**config.mk**
```make
export PLATFORM = asap7
export DESIGN_NAME = m3_deadtime_gate_flat
export DESIGN_NICKNAME = d
export VERILOG_FILES = /design/src/rtl/m3_deadtime_gate_if.sv /design/src/rtl/m3_deadtime_gate.sv /design/src/flat_wrapper.sv
export SDC_FILE = /design/constraint.sdc
export NUM_CORES = 1
export LEC_CHECK = 0
export BUFFER_PORTS_ARGS = -buffer_cell BUFx2_ASAP7_75t_R
export CAP_MARGIN = 40
export CORE_MARGIN = 3
export CORE_UTILIZATION = 30
export CORNER = BC
export DETAILED_ROUTE_END_ITERATION = 8
export SYNTH_ARGS = -nofsm -noshare
export SYNTH_HDL_FRONTEND = slang
export SYNTH_SLANG_ARGS = --single-unit
export TNS_END_PERCENT = 100
```
**constraint.sdc**
```tcl
# times in ps, capacitances in fF
create_clock -name clk50mhz -period 218 [get_ports clk50mhz]
set_input_delay 21.8 -clock clk50mhz [delete_from_list [all_inputs] [get_ports clk50mhz]]
set_output_delay 21.8 -clock clk50mhz [all_outputs]
set_load 5 [all_outputs]
```
**src/rtl/m3_deadtime_gate_if.sv**
```systemverilog
// Command and gate-pin bundle for the 3-phase dead-time gate stage.
// The master side issues drive commands and observes the gates; the slave side is the gate stage itself.
interface m3_deadtime_gate_if;
  logic [2:0] phEn;
  logic [2:0] phHi;
  logic       m3forceStop;
  logic       stopClr;
  logic       aHP;
  logic       bHP;
  logic       cHP;
  logic       aLN;
  logic       bLN;
  logic       cLN;
  logic       stopped;
  logic [2:0] dtBusy;

  modport master (
    output phEn, phHi, m3forceStop, stopClr,
    input  aHP, bHP, cHP, aLN, bLN, cLN, stopped, dtBusy
  );

  modport slave (
    input  phEn, phHi, m3forceStop, stopClr,
    output aHP, bHP, cHP, aLN, bLN, cLN, stopped, dtBusy
  );
endinterface

```
**src/rtl/m3_deadtime_gate.sv**
```systemverilog
// Three-phase gate output stage with per-phase dead time and a latched emergency stop.
// Optional command stability filter on phEn/phHi is enabled by defining M3_DT_GLITCH_FILTER_EN.
module m3_deadtime_gate #(
  parameter int unsigned DEAD_CYC   = 50,
  parameter int unsigned CNT_W      = 10,
  parameter int unsigned GLITCH_CYC = 4
) (
  input  logic               clk50mhz,
  input  logic               nReset,
  m3_deadtime_gate_if.slave  bus
);

  // An illegal parameter set keeps every phase parked in the safe state.
  localparam logic CFG_OK = (DEAD_CYC >= 32'd1) && (DEAD_CYC <= 32'd1023) && (GLITCH_CYC >= 32'd1) &&
                            ((longint'(DEAD_CYC) - 64'sd1) < (64'sd1 <<< CNT_W));
  localparam logic [CNT_W-1:0] DT_LOAD = CNT_W'(DEAD_CYC - 32'd1);

  typedef enum logic [1:0] {
    ST_OFF  = 2'd0,
    ST_DEAD = 2'd1,
    ST_HI   = 2'd2,
    ST_LO   = 2'd3
  } state_e;

  logic [2:0]       en_s;
  logic [2:0]       hi_s;
  logic [2:0]       go_s;
  logic             stopped_q;
  logic             stopped_d;
  state_e           state_q [3];
  state_e           state_d [3];
  logic [CNT_W-1:0] cnt_q   [3];
  logic [CNT_W-1:0] cnt_d   [3];
  logic [2:0]       hp_q;
  logic [2:0]       hp_d;
  logic [2:0]       ln_q;
  logic [2:0]       ln_d;
  logic [2:0]       busy_q;
  logic [2:0]       busy_d;

`ifdef M3_DT_GLITCH_FILTER_EN
  localparam int unsigned RUN_W = $clog2(GLITCH_CYC + 32'd1);

  logic [5:0]       raw_s;
  logic [5:0]       prev_q;
  logic [5:0]       filt_q;
  logic [5:0]       filt_d;
  logic [RUN_W-1:0] run_q [6];
  logic [RUN_W-1:0] run_d [6];

  assign raw_s = {bus.phHi, bus.phEn};

  // run counts consecutive edges the raw bit has held its value, including this one.
  always_comb begin
    filt_d = filt_q;
    run_d  = run_q;
    for (int j = 0; j < 6; j++) begin
      if (raw_s[j] != prev_q[j]) begin
        run_d[j] = RUN_W'(1);
      end else if (run_q[j] < RUN_W'(GLITCH_CYC)) begin
        run_d[j] = run_q[j] + RUN_W'(1);
      end else begin
        run_d[j] = run_q[j];
      end
      if (run_d[j] >= RUN_W'(GLITCH_CYC)) begin
        filt_d[j] = raw_s[j];
      end else begin
        filt_d[j] = filt_q[j];
      end
    end
  end

  always_ff @(posedge clk50mhz or negedge nReset) begin
    if (!nReset) begin
      prev_q <= 6'b000000;
      filt_q <= 6'b000000;
      for (int j = 0; j < 6; j++) begin
        run_q[j] <= '0;
      end
    end else begin
      prev_q <= raw_s;
      filt_q <= filt_d;
      run_q  <= run_d;
    end
  end

  assign en_s = filt_q[2:0];
  assign hi_s = filt_q[5:3];
`else
  assign en_s = bus.phEn;
  assign hi_s = bus.phHi;
`endif

  // Stop request wins over a simultaneous clear.
  always_comb begin
    if (bus.m3forceStop) begin
      stopped_d = 1'b1;
    end else if (bus.stopClr) begin
      stopped_d = 1'b0;
    end else begin
      stopped_d = stopped_q;
    end
  end

  assign go_s = en_s & {3{~stopped_q & CFG_OK}};

  always_comb begin
    state_d = state_q;
    cnt_d   = cnt_q;
    hp_d    = 3'b000;
    ln_d    = 3'b111;
    busy_d  = 3'b000;
    for (int i = 0; i < 3; i++) begin
      case (state_q[i])
        ST_OFF: begin
          if (go_s[i]) begin
            state_d[i] = ST_DEAD;
            cnt_d[i]   = DT_LOAD;
          end else begin
            state_d[i] = ST_OFF;
            cnt_d[i]   = '0;
          end
        end
        ST_DEAD: begin
          if (!go_s[i]) begin
            state_d[i] = ST_OFF;
            cnt_d[i]   = '0;
          end else if (cnt_q[i] == '0) begin
            state_d[i] = hi_s[i] ? ST_HI : ST_LO;
          end else begin
            cnt_d[i]   = cnt_q[i] - CNT_W'(1);
          end
        end
        ST_HI, ST_LO: begin
          if (!go_s[i]) begin
            state_d[i] = ST_OFF;
            cnt_d[i]   = '0;
          end else if (hi_s[i] != (state_q[i] == ST_HI)) begin
            state_d[i] = ST_DEAD;
            cnt_d[i]   = DT_LOAD;
          end else begin
            state_d[i] = state_q[i];
          end
        end
        default: begin
          state_d[i] = ST_OFF;
          cnt_d[i]   = '0;
        end
      endcase
      // Gate levels come from the next state so pins and state change on the same edge.
      hp_d[i]   = (state_d[i] == ST_HI);
      ln_d[i]   = (state_d[i] != ST_LO);
      busy_d[i] = (state_d[i] == ST_DEAD);
    end
  end

  always_ff @(posedge clk50mhz or negedge nReset) begin
    if (!nReset) begin
      for (int i = 0; i < 3; i++) begin
        state_q[i] <= ST_OFF;
        cnt_q[i]   <= '0;
      end
      hp_q      <= 3'b000;
      ln_q      <= 3'b111;
      busy_q    <= 3'b000;
      stopped_q <= 1'b1;
    end else begin
      state_q   <= state_d;
      cnt_q     <= cnt_d;
      hp_q      <= hp_d;
      ln_q      <= ln_d;
      busy_q    <= busy_d;
      stopped_q <= stopped_d;
    end
  end

  assign bus.aHP     = hp_q[0];
  assign bus.bHP     = hp_q[1];
  assign bus.cHP     = hp_q[2];
  assign bus.aLN     = ln_q[0];
  assign bus.bLN     = ln_q[1];
  assign bus.cLN     = ln_q[2];
  assign bus.dtBusy  = busy_q;
  assign bus.stopped = stopped_q;

endmodule

```
**src/flat_wrapper.sv**
```systemverilog
// flat-port wrapper written by rule: the top's interface ports become plain ports
module m3_deadtime_gate_flat 
#(
  parameter int unsigned DEAD_CYC   = 50,
  parameter int unsigned CNT_W      = 10,
  parameter int unsigned GLITCH_CYC = 4
)
  (clk50mhz, nReset, bus_phEn, bus_phHi, bus_m3forceStop, bus_stopClr, bus_aHP, bus_bHP, bus_cHP, bus_aLN, bus_bLN, bus_cLN, bus_stopped, bus_dtBusy);
  m3_deadtime_gate_if bus_i ();
  input  logic clk50mhz;
  input  logic nReset;
  input wire logic [$bits(bus_i.phEn)-1:0] bus_phEn;
  input wire logic [$bits(bus_i.phHi)-1:0] bus_phHi;
  input wire logic [$bits(bus_i.m3forceStop)-1:0] bus_m3forceStop;
  input wire logic [$bits(bus_i.stopClr)-1:0] bus_stopClr;
  output wire logic [$bits(bus_i.aHP)-1:0] bus_aHP;
  output wire logic [$bits(bus_i.bHP)-1:0] bus_bHP;
  output wire logic [$bits(bus_i.cHP)-1:0] bus_cHP;
  output wire logic [$bits(bus_i.aLN)-1:0] bus_aLN;
  output wire logic [$bits(bus_i.bLN)-1:0] bus_bLN;
  output wire logic [$bits(bus_i.cLN)-1:0] bus_cLN;
  output wire logic [$bits(bus_i.stopped)-1:0] bus_stopped;
  output wire logic [$bits(bus_i.dtBusy)-1:0] bus_dtBusy;
  assign bus_i.phEn = bus_phEn;
  assign bus_i.phHi = bus_phHi;
  assign bus_i.m3forceStop = bus_m3forceStop;
  assign bus_i.stopClr = bus_stopClr;
  assign bus_aHP = bus_i.aHP;
  assign bus_bHP = bus_i.bHP;
  assign bus_cHP = bus_i.cHP;
  assign bus_aLN = bus_i.aLN;
  assign bus_bLN = bus_i.bLN;
  assign bus_cLN = bus_i.cLN;
  assign bus_stopped = bus_i.stopped;
  assign bus_dtBusy = bus_i.dtBusy;
  m3_deadtime_gate #(.DEAD_CYC(DEAD_CYC), .CNT_W(CNT_W), .GLITCH_CYC(GLITCH_CYC)) u_core (.clk50mhz(clk50mhz), .nReset(nReset), .bus(bus_i));
endmodule
```
==> impl_metrics.tcl, run 1 <==
set metrics [dict create \
    outcome "finished, final reports clean" \
    synth.distinct_cells 33 \
    most-common-layout-cells "DFFASRHQNx1 (46), TIEHIx1 (46), INVx1 (41), BUFx2 (27), NAND2x1 (22)" \
    post_drt_wl_per_cell_um 1.62 \
    skew_ps 3.33 \
    numPortBuffers 19 \
    grt_pass1_vias 2422 \
    syn_inst 266 \
    grt_start_max_net_pins 27 \
    clock_path_buffers 2 \
    core_um2 120 \
    synth-seq-cells 46 \
    critPathMaxFanout 12 \
    multi_input_area_um2 17.2 \
    drive_gt1_share_pct 28.6 \
    cts_tree "built" \
    synth_seq_area_share_pct 46.8 \
    yosysWarnings 1 \
    clk_pin_slew_ps 20 \
    timing.setup.tns_ps 0 \
    max_slew.worst_pin.slew_ps 94.2 \
    syn_area_per_cell_um2 0.140 \
    diodes 0 \
    min_period_ps 212 \
    hold_viol 0 \
    worstPathRequired_ps 256 \
    dp.cells 418 \
    io-pin-count 20 \
    die_area_um2 294 \
    cts_resized 0 \
    drtIter0Drc 53 \
    gp_congestion 0.558 \
    grt_pass1_wl_um 1160 \
    grt_overflow 0 \
    syn_area_um2 37.3 \
    vias 2649 \
    drcViolationCount 0 \
    timing.fmax_mhz 4730 \
    rows 40 \
    worst_setup_path_start_kind "flop" \
    numCtsBuffers 5 \
    hold_slack_ps 2.13 \
    initial_core_util_pct 31.2 \
    ff_latch_area_um2 17.4 \
    rsz0062_at_grt "false" \
    clk_latency_ps 43 \
    hpwl_um 538 \
    root_buffer "BUFx4" \
    cts_setup_buffers 0 \
    htree_levels 2 \
    fill_cells 595 \
    final_cells 433 \
    end_kind "flop" \
    cts_sinks 46 \
    drtAntennaViolNets 0 \
    total_leakage_power_nw 23.1 \
    slew_violations 0 \
    wl_um 702 \
    maxCapViolCount 0 \
    total_power_mw 0.574 \
    grt_use_total_pct 2.85 \
    p_per_area_nw_per_um2 12700 \
    hold_path_class "in -> reg" \
    via_per_inst 6.12 \
    critPathKind "reg -> reg" \
    postCtsHoldBufs 8 \
    area_growth_pct 21.4 \
    layout.nets 363 \
    first_pass_iters 4 \
    die_w_um 17.1 \
    slew_headroom_pct 70.6 \
    vdd_drop_max_mv 4.67 \
    die_h_um 17.1 \
    setup-violations-final 0 \
    critical_path_arrival_ps 250 \
    fin_crit_sh_pct 97.0 \
]
## path summary, 6_finish.rpt
kind	start	cells past startpoint	endpoint	slack, ps
worst max register to register	u_core.cnt_q[3]$_DFFE_PN0P_	6	u_core.cnt_q[2]$_DFFE_PN0P_	6
worst min register to register	u_core.cnt_q[9]$_DFFE_PN0P_	1	u_core.cnt_q[9]$_DFFE_PN0P_	38
worst max-delay path	u_core.cnt_q[3]$_DFFE_PN0P_	6	u_core.cnt_q[2]$_DFFE_PN0P_	6
max in group asynchronous	nReset	3	u_core.cnt_q[21]$_DFFE_PN0P_	156
worst min-delay path	bus_phEn[1]	3	u_core.cnt_q[18]$_DFFE_PN0P_	2
min in group asynchronous	nReset	2	u_core.cnt_q[8]$_DFFE_PN0P_	3
## sequential cells by signal, indices dropped and copies added (netlist names)
name / cells
u_core.state_q: 6
u_core.hp_q: 3
u_core.cnt_q: 30
u_core.bus.stopped: 1
u_core.ln_q: 3
u_core.bus.dtBusy: 3
## stage by stage
step | utilization [%] | area [um^2] | worst slack (ps)
global placement | 36.5 | 43.7 | 13.1
finish | 37.8 | 45.2 | 6.47
CTS | 37.8 | 45.2 | 8.42
global route | 37.8 | 45.2 | 3.01
floorplan | - | 39.2 | 7.52
detailed placement | 36.5 | 43.7 | 13.1
## metal layers
layer | global-route usage (%) | wire, um | vias to the layer above
M1 | - | - | 1039
M3 | 5.78 | 348 | 90
M6 | 0 | 0 | 0
M4 | 1.08 | 50 | 23
M5 | 0.991 | 27 | 0
M2 | 5.98 | 276 | 1497
M7 | 0 | 0 | -
## synthesized netlist by cell type
| master | number | area share, % |
|---|---|---|
| AND5x1 | 1 | 0.31 |
| BUFx2 | 5 | 0.98 |
| XNOR2x2 | 3 | 1.3 |
| AO32x2 | 3 | 1.1 |
| AO221x1 | 1 | 0.39 |
| AND5x2 | 1 | 0.78 |
| AND2x4 | 1 | 0.39 |
| INVx1 | 41 | 4.8 |
| AO21x1 | 17 | 4.0 |
| OAI21x1 | 7 | 2.2 |
| BUFx3 | 3 | 0.70 |
| AO221x2 | 1 | 0.43 |
| OR2x4 | 2 | 0.63 |
| TIEHIx1 | 1 | 0.12 |
| AND4x2 | 2 | 0.63 |
| AO32x1 | 12 | 3.8 |
| OR3x1 | 6 | 1.4 |
| OA211x2 | 9 | 2.8 |
| NAND3x1 | 1 | 0.43 |
| NOR3x1 | 2 | 0.86 |
| NAND2x1 | 22 | 5.2 |
| INVx2 | 1 | 0.16 |
| AOI211x1 | 1 | 0.47 |
| AO21x2 | 1 | 0.27 |
| NOR2x1 | 12 | 2.8 |
| OA21x2 | 6 | 1.6 |
| DFFASRHQNx1 | 46 | 47 |
| AND3x1 | 20 | 4.7 |
| AND4x1 | 8 | 2.2 |
| BUFx6f | 1 | 0.39 |
| AOI21x1 | 8 | 2.5 |
| OR4x1 | 1 | 0.27 |
| AND2x2 | 20 | 4.7 |
## logic make-up after synthesis
kind of cell / synth area share [%]
simple gates: 25.3
xor+xnor: 1.29
buf+inv: 7.04
compound gates: 19.5
flops: 46.8
other cells: 0.117
## critical path, cell delays in order, from the launching register on
cell,delay [ps]
DFFASRHQNx1,48
AND4x2,30
AND5x2,34
AO21x2,32
NAND2x1,15
BUFx3,20
AO32x2,26
## area by class of cell
| type | instances | area share [%] |
|---|---|---|
| tie cells | 46 | 4.45 |
| well taps | 80 | 5.16 |
| clock buffers | 7 | 2.16 |
| inverters | 42 | 4.09 |
| multi-input cells | 168 | 38.0 |
| repair buffers | 44 | 7.64 |
| flip-flops and latches | 46 | 38.5 |
## power by group
group	switching [mW]	total [mW]	internal, mW
clock	0.0993	0.216	0.117
combinational	0.0839	0.146	0.0621
sequential	0.00740	0.212	0.204
total	0.191	0.574	0.383
No activity file was read; power rests on OpenSTA's default activity.
==> run 2: changes to the inputs <==
- ABC_AREA: default -> 0
- CORE_UTILIZATION: 30 -> 45
- PLACE_DENSITY: default -> 0.67
==> run 2 against run 1 <==
Against the previous run: worst setup slack improved by 4.1 ps; die area decreased by 22%; combinational power about the same; non-clock buffer count increased by 2; final cell count decreased by 3.0%; clock power decreased by 32%; sequential share of layout area increased by 0.58 points; power decreased by 12%; final area decreased by 1.5%; clock-buffer cell count unchanged; maximum frequency increased by 2.0%; critical path type unchanged; hold slack improved by 0.72 ps.
==> impl_metrics.tcl, run 2 (synthesis results as in run 1) <==
set metrics [dict create \
    first_pass_iters 4 \
    area_growth_pct 19.6 \
    critPathMaxFanout 10 \
    timing.fmax_mhz 4820 \
    drtIter0Drc 45 \
    cts_tree "built" \
    seqPwrFrac_pct 42.0 \
    crit_start "u_core.cnt_q[2]$_DFFE_PN0P_" \
    power_frac_comb_pct 29.1 \
    timing.setup.tns_ps 0 \
    htree_levels 2 \
    numCtsBuffers 5 \
    cts_sinks 46 \
    grt_overflow 0 \
    total_leakage_power_nw 22.6 \
    placed_area_um2 43.2 \
    grt_start_max_net_pins 23 \
    layout.nets 365 \
    hold_viol 0 \
    wl_um 680 \
    slew_violations 0 \
    gp_congestion 0.558 \
    top_regs "u_core.cnt_q x30, u_core.state_q x6" \
    min_period_ps 207 \
    worstPathRequired_ps 249 \
    power_switching_mw 0.192 \
    via_per_inst 6.35 \
    drtAntennaViolNets 0 \
    critPathKind "reg -> reg" \
    clk_latency_ps 41 \
    rsz0062_at_grt "false" \
    die_h_um 15.1 \
    ff_latch_area_um2 17.4 \
    hold_path_class "in -> reg" \
    slew_headroom_pct 85.3 \
    multi_input_area_um2 17.2 \
    numPortBuffers 19 \
    initial_core_util_pct 47.6 \
    max_slew.worst_pin.slew_ps 47.0 \
    cts_setup_buffers 0 \
    hold_depth 3 \
    rows 32 \
    io-pin-count 20 \
    p_per_area_nw_per_um2 11300 \
    core_um2 78.4 \
    post_drt_wl_per_cell_um 1.62 \
    most-common-layout-cells "DFFASRHQNx1 (46), TIEHIx1 (46), INVx1 (41), BUFx2 (37), NAND2x1 (22)" \
    vdd_drop_max_mv 2.55 \
    end_kind "flop" \
    root_buffer "BUFx2" \
    worst_setup_path_start_kind "flop" \
    diodes 0 \
    maxCapViolCount 0 \
    setup-violations-final 0 \
    reg2reg_depth 6 \
    die_area_um2 228 \
    hpwl_um 527 \
    fin_crit_sh_pct 95.1 \
    regToRegStartpoint "u_core.cnt_q[2]$_DFFE_PN0P_" \
    clkPwrFrac_pct 28.9 \
    clk_pin_slew_ps 31 \
    grt_pass1_vias 2455 \
    p_int_mw 0.313 \
    fill_cells 435 \
    outcome "finished, final reports clean" \
    drive_gt1_share_pct 29.2 \
    min-delay-start "bus_phHi[0]" \
    drcViolationCount 0 \
    grt_use_total_pct 3.71 \
    design_area_um2 44.6 \
    critical_path_arrival_ps 238 \
    grt_pass1_wl_um 1140 \
    max_flop_register "u_core.cnt_q" \
    vias 2667 \
    largest_reg_flops 30 \
    skew_ps 4.41 \
    swShare_pct 38.0 \
    die_w_um 15.1 \
    clock_path_buffers 2 \
]
[run 2: cell types whose count changed in the layout (fill, tap and decap cells not counted), sizes merged]
cell	before	now
INV	42	43
BUF	51	53
[run 2: layout make-up]
class | count | share of cell area, %
inverters | 42 | 4.15
flip-flops and latches | 46 | 39.1
repair buffers | 46 | 8.18
tie cells | 46 | 4.51
clock inverters | 1 | 0.164
well taps | 64 | 4.19
clock buffers | 7 | 1.14
multi-input cells | 168 | 38.5
[run 2: worst paths after layout]
path | endpoint | slack (ps)
max | u_core.cnt_q[4]$_DFFE_PN0P_ | 11
min | u_core.hp_q[0]$_DFF_PN0_ | 3
max reg2reg | u_core.cnt_q[4]$_DFFE_PN0P_ | 11
min reg2reg | u_core.cnt_q[9]$_DFFE_PN0P_ | 39
max in group asynchronous | u_core.ln_q[1]$_DFF_PN1_ | 170
min in group asynchronous | u_core.cnt_q[9]$_DFFE_PN0P_ | 10
[run 2: timing repair]
| action | 4_1_cts | 5_1_grt |
|---|---|---|
| endpoints found under the hold margin | 22 | 0 |
| gates resized for setup | 0 | 0 |
| hold buffers | 11 | 0 |
[run 2: layer usage]
layer | vias to the layer above | GRT usage, % | wire [um]
M4 | 15 | 1.44 | 49
M7 | - | 0 | 0
M5 | 0 | 1.08 | 20
M3 | 99 | 7.27 | 338
M2 | 1509 | 8.23 | 272
M1 | 1044 | - | -
M6 | 0 | 0 | 0
[run 2: critical path: stages (launching register included)]
cell         delay (ps)
DFFASRHQNx1          50
AND4x2               31
AND5x2               35
AO21x2               29
BUFx3                20
OR4x1                13
AND3x1               17
[run 2: through the flow]
stage | setup WS [ps] | hold WS [ps] | cells | power [mW] | util, %
after floorplan | 7.52 | -3.99 | 311 | 0.331 | -
after global placement | 19.5 | 26.7 | 401 | 0.360 | 55.1
after detailed placement | 15.5 | 26.6 | 401 | 0.360 | 55.1
after CTS | 12.5 | 1.63 | 420 | 0.509 | 56.9
after global routing | 6.49 | 0.141 | 420 | 0.525 | 56.9
final | 10.6 | 2.85 | 420 | 0.505 | 56.9
[run 2: power groups by stage]
stage	Combinational [mW]	Clock [mW]	Sequential, mW
6_report	0.147	0.146	0.212
5_1_grt	0.155	0.158	0.213
4_1_cts	0.147	0.150	0.212
3_5_place_dp	0.142	0	0.219
3_3_place_gp	0.141	0	0.218
2_1_floorplan	0.112	0	0.219
==> run 3: changes to the inputs <==
- CORE_UTILIZATION: 45 -> 40
- PLACE_DENSITY: 0.67 -> default
==> run 3 against run 2 <==
Against the previous run: final cell count grew 1.4%; global-route usage shrank 0.15 points; die area grew 7.4%; power grew 9.6%; clock power grew 32%; sequential share of layout area shrank 0.54 points; largest power group unchanged; maximum frequency grew 2.2%; register-to-register slack gained 4 ps; wire length grew 4.3%; core utilization shrank 5.6 points; highest routed layer unchanged.
==> impl_metrics.tcl, run 3 (synthesis results as in run 1) <==
set metrics [dict create \
    crit_buf_inv 1 \
    drtAntennaViolNets 0 \
    die_h_um 15.7 \
    min_period_ps 203 \
    grt_overflow 0 \
    layout.nets 368 \
    power_frac_comb_pct 26.8 \
    rsz0062_at_grt "false" \
    placed_area_um2 43.6 \
    die_w_um 15.7 \
    area_growth_pct 21.2 \
    seqPwrFrac_pct 38.3 \
    worst_setup_path_start_kind "flop" \
    initial_core_util_pct 42.3 \
    most-common-layout-cells "DFFASRHQNx1 (46), TIEHIx1 (46), INVx1 (41), BUFx2 (35), NAND2x1 (22)" \
    rows 34 \
    swShare_pct 34.6 \
    grt_pass1_wl_um 1170 \
    total_leakage_power_nw 23.3 \
    htree_levels 2 \
    vias 2691 \
    crit_start "u_core.cnt_q[2]$_DFFE_PN0P_" \
    io-pin-count 20 \
    cts_resized 0 \
    clk_latency_ps 41 \
    p_int_mw 0.362 \
    hold_viol 0 \
    slew_violations 0 \
    die_area_um2 245 \
    drive_gt1_share_pct 29.6 \
    post_drt_wl_per_cell_um 1.66 \
    grt_pass1_vias 2477 \
    cp_top_family "simple AND/OR/NAND/NOR gates" \
    via_per_inst 6.32 \
    timing.fmax_mhz 4930 \
    slowest_delay_ps 50 \
    critPathKind "reg -> reg" \
    hpwl_um 541 \
    total_power_mw 0.553 \
    drcViolationCount 0 \
    grt_start_max_net_pins 15 \
    regToRegStartpoint "u_core.cnt_q[2]$_DFFE_PN0P_" \
    design_area_um2 45.2 \
    wl_um 709 \
    core_um2 88.2 \
    max_flop_register "u_core.cnt_q" \
    clock_path_buffers 2 \
    r2r_slack_ps 15 \
    outcome "finished, final reports clean" \
    root_buffer "BUFx2" \
    critPathMaxFanout 7 \
    power_switching_mw 0.191 \
    setup-violations-final 0 \
    max_slew.worst_pin.slew_ps 55.0 \
    worstPathRequired_ps 248 \
    first_pass_iters 3 \
    clk_pin_slew_ps 30 \
    vdd_drop_max_mv 4.42 \
    numCtsBuffers 5 \
    drtIter0Drc 60 \
    gp_congestion 0.560 \
    critical_path_arrival_ps 233 \
    p_per_area_nw_per_um2 12200 \
    clkPwrFrac_pct 34.9 \
    end_kind "flop" \
    worstPathCellList "AND4x2 -> AND5x2 -> AO21x2 -> BUFx3 -> OR4x1 -> AND3x1" \
    cts_sinks 46 \
    hold_path_class "in -> async" \
    slowest_stage "DFFASRHQNx1" \
    skew_ps 4.16 \
    grt_use_total_pct 3.56 \
    fill_cells 480 \
    diodes 0 \
    timing.setup.tns_ps 0 \
    maxCapViolCount 0 \
    fin_crit_sh_pct 93.1 \
    slew_headroom_pct 82.8 \
    numPortBuffers 19 \
    cts_tree "built" \
    top_regs "u_core.cnt_q x30, u_core.state_q x6" \
    largest_reg_flops 30 \
]
==> run 3: cell types whose count changed in the layout (fill, tap and decap cells not counted) <==
cell and delta:
BUFx2 -2, INVx3 -1, BUFx3 +3, BUFx12 +2
==> run 3: layer usage <==
| metal | vias up | GRT usage, % | routed length (um) |
|---|---|---|---|
| M1 | 1049 | - | - |
| M2 | 1490 | 8.03 | 286 |
| M3 | 134 | 7.01 | 344 |
| M4 | 18 | 1.37 | 61 |
| M5 | 0 | 0.843 | 16 |
| M6 | 0 | 0 | 0 |
| M7 | - | 0 | 0 |
==> run 3: repair_timing <==
action / 4_1_cts / 5_1_grt
setup buffers: 0 / 0
hold endpoints to repair: 28 / 0
hold buffers: 11 / 0
==> run 3: power by group through the flow <==
stage	clock, mW	combinational, mW	sequential, mW
floorplan	0	0.112	0.219
global placement	0	0.143	0.219
detailed placement	0	0.144	0.219
CTS	0.197	0.148	0.212
global route	0.208	0.156	0.213
finish	0.193	0.148	0.212
==> run 3: path summary, 6_finish.rpt <==
kind / end / cells after the start
max: u_core.cnt_q[4]$_DFFE_PN0P_ / 6
min: u_core.cnt_q[19]$_DFFE_PN0P_ / 3
max reg2reg: u_core.cnt_q[4]$_DFFE_PN0P_ / 6
min reg2reg: u_core.cnt_q[9]$_DFFE_PN0P_ / 1
max in group asynchronous: u_core.ln_q[0]$_DFF_PN1_ / 4
min in group clk50mhz: u_core.hp_q[0]$_DFF_PN0_ / 3
==> run 3: worst min-delay path: cells and delay by family <==
| family | cells | cell delay (ps) |
|---|---|---|
| buf+inv | 3 | 49 |
==> run 3: final cells by class <==
class | instances | area, um^2 | area share [%]
inverters | 42 | 1.85 | 4.10
flip-flops and latches | 46 | 17.4 | 38.6
tie cells | 46 | 2.01 | 4.45
clock buffers | 7 | 0.831 | 1.84
repair buffers | 49 | 3.91 | 8.65
well taps | 68 | 1.98 | 4.39
multi-input cells | 168 | 17.2 | 38.0
==> run 3: through the flow <==
step           worst slack (ps)  util (%)  hold WS, ps  cells
5_1_grt                    8.70      51.2         1.32    426
3_5_place_dp               19.0      49.4         35.1    408
2_1_floorplan              7.52         -        -3.99    311
3_3_place_gp               21.0      49.4         34.9    408
4_1_cts                    16.3      51.2         2.85    426
6_report                   15.1      51.2         4.32    426
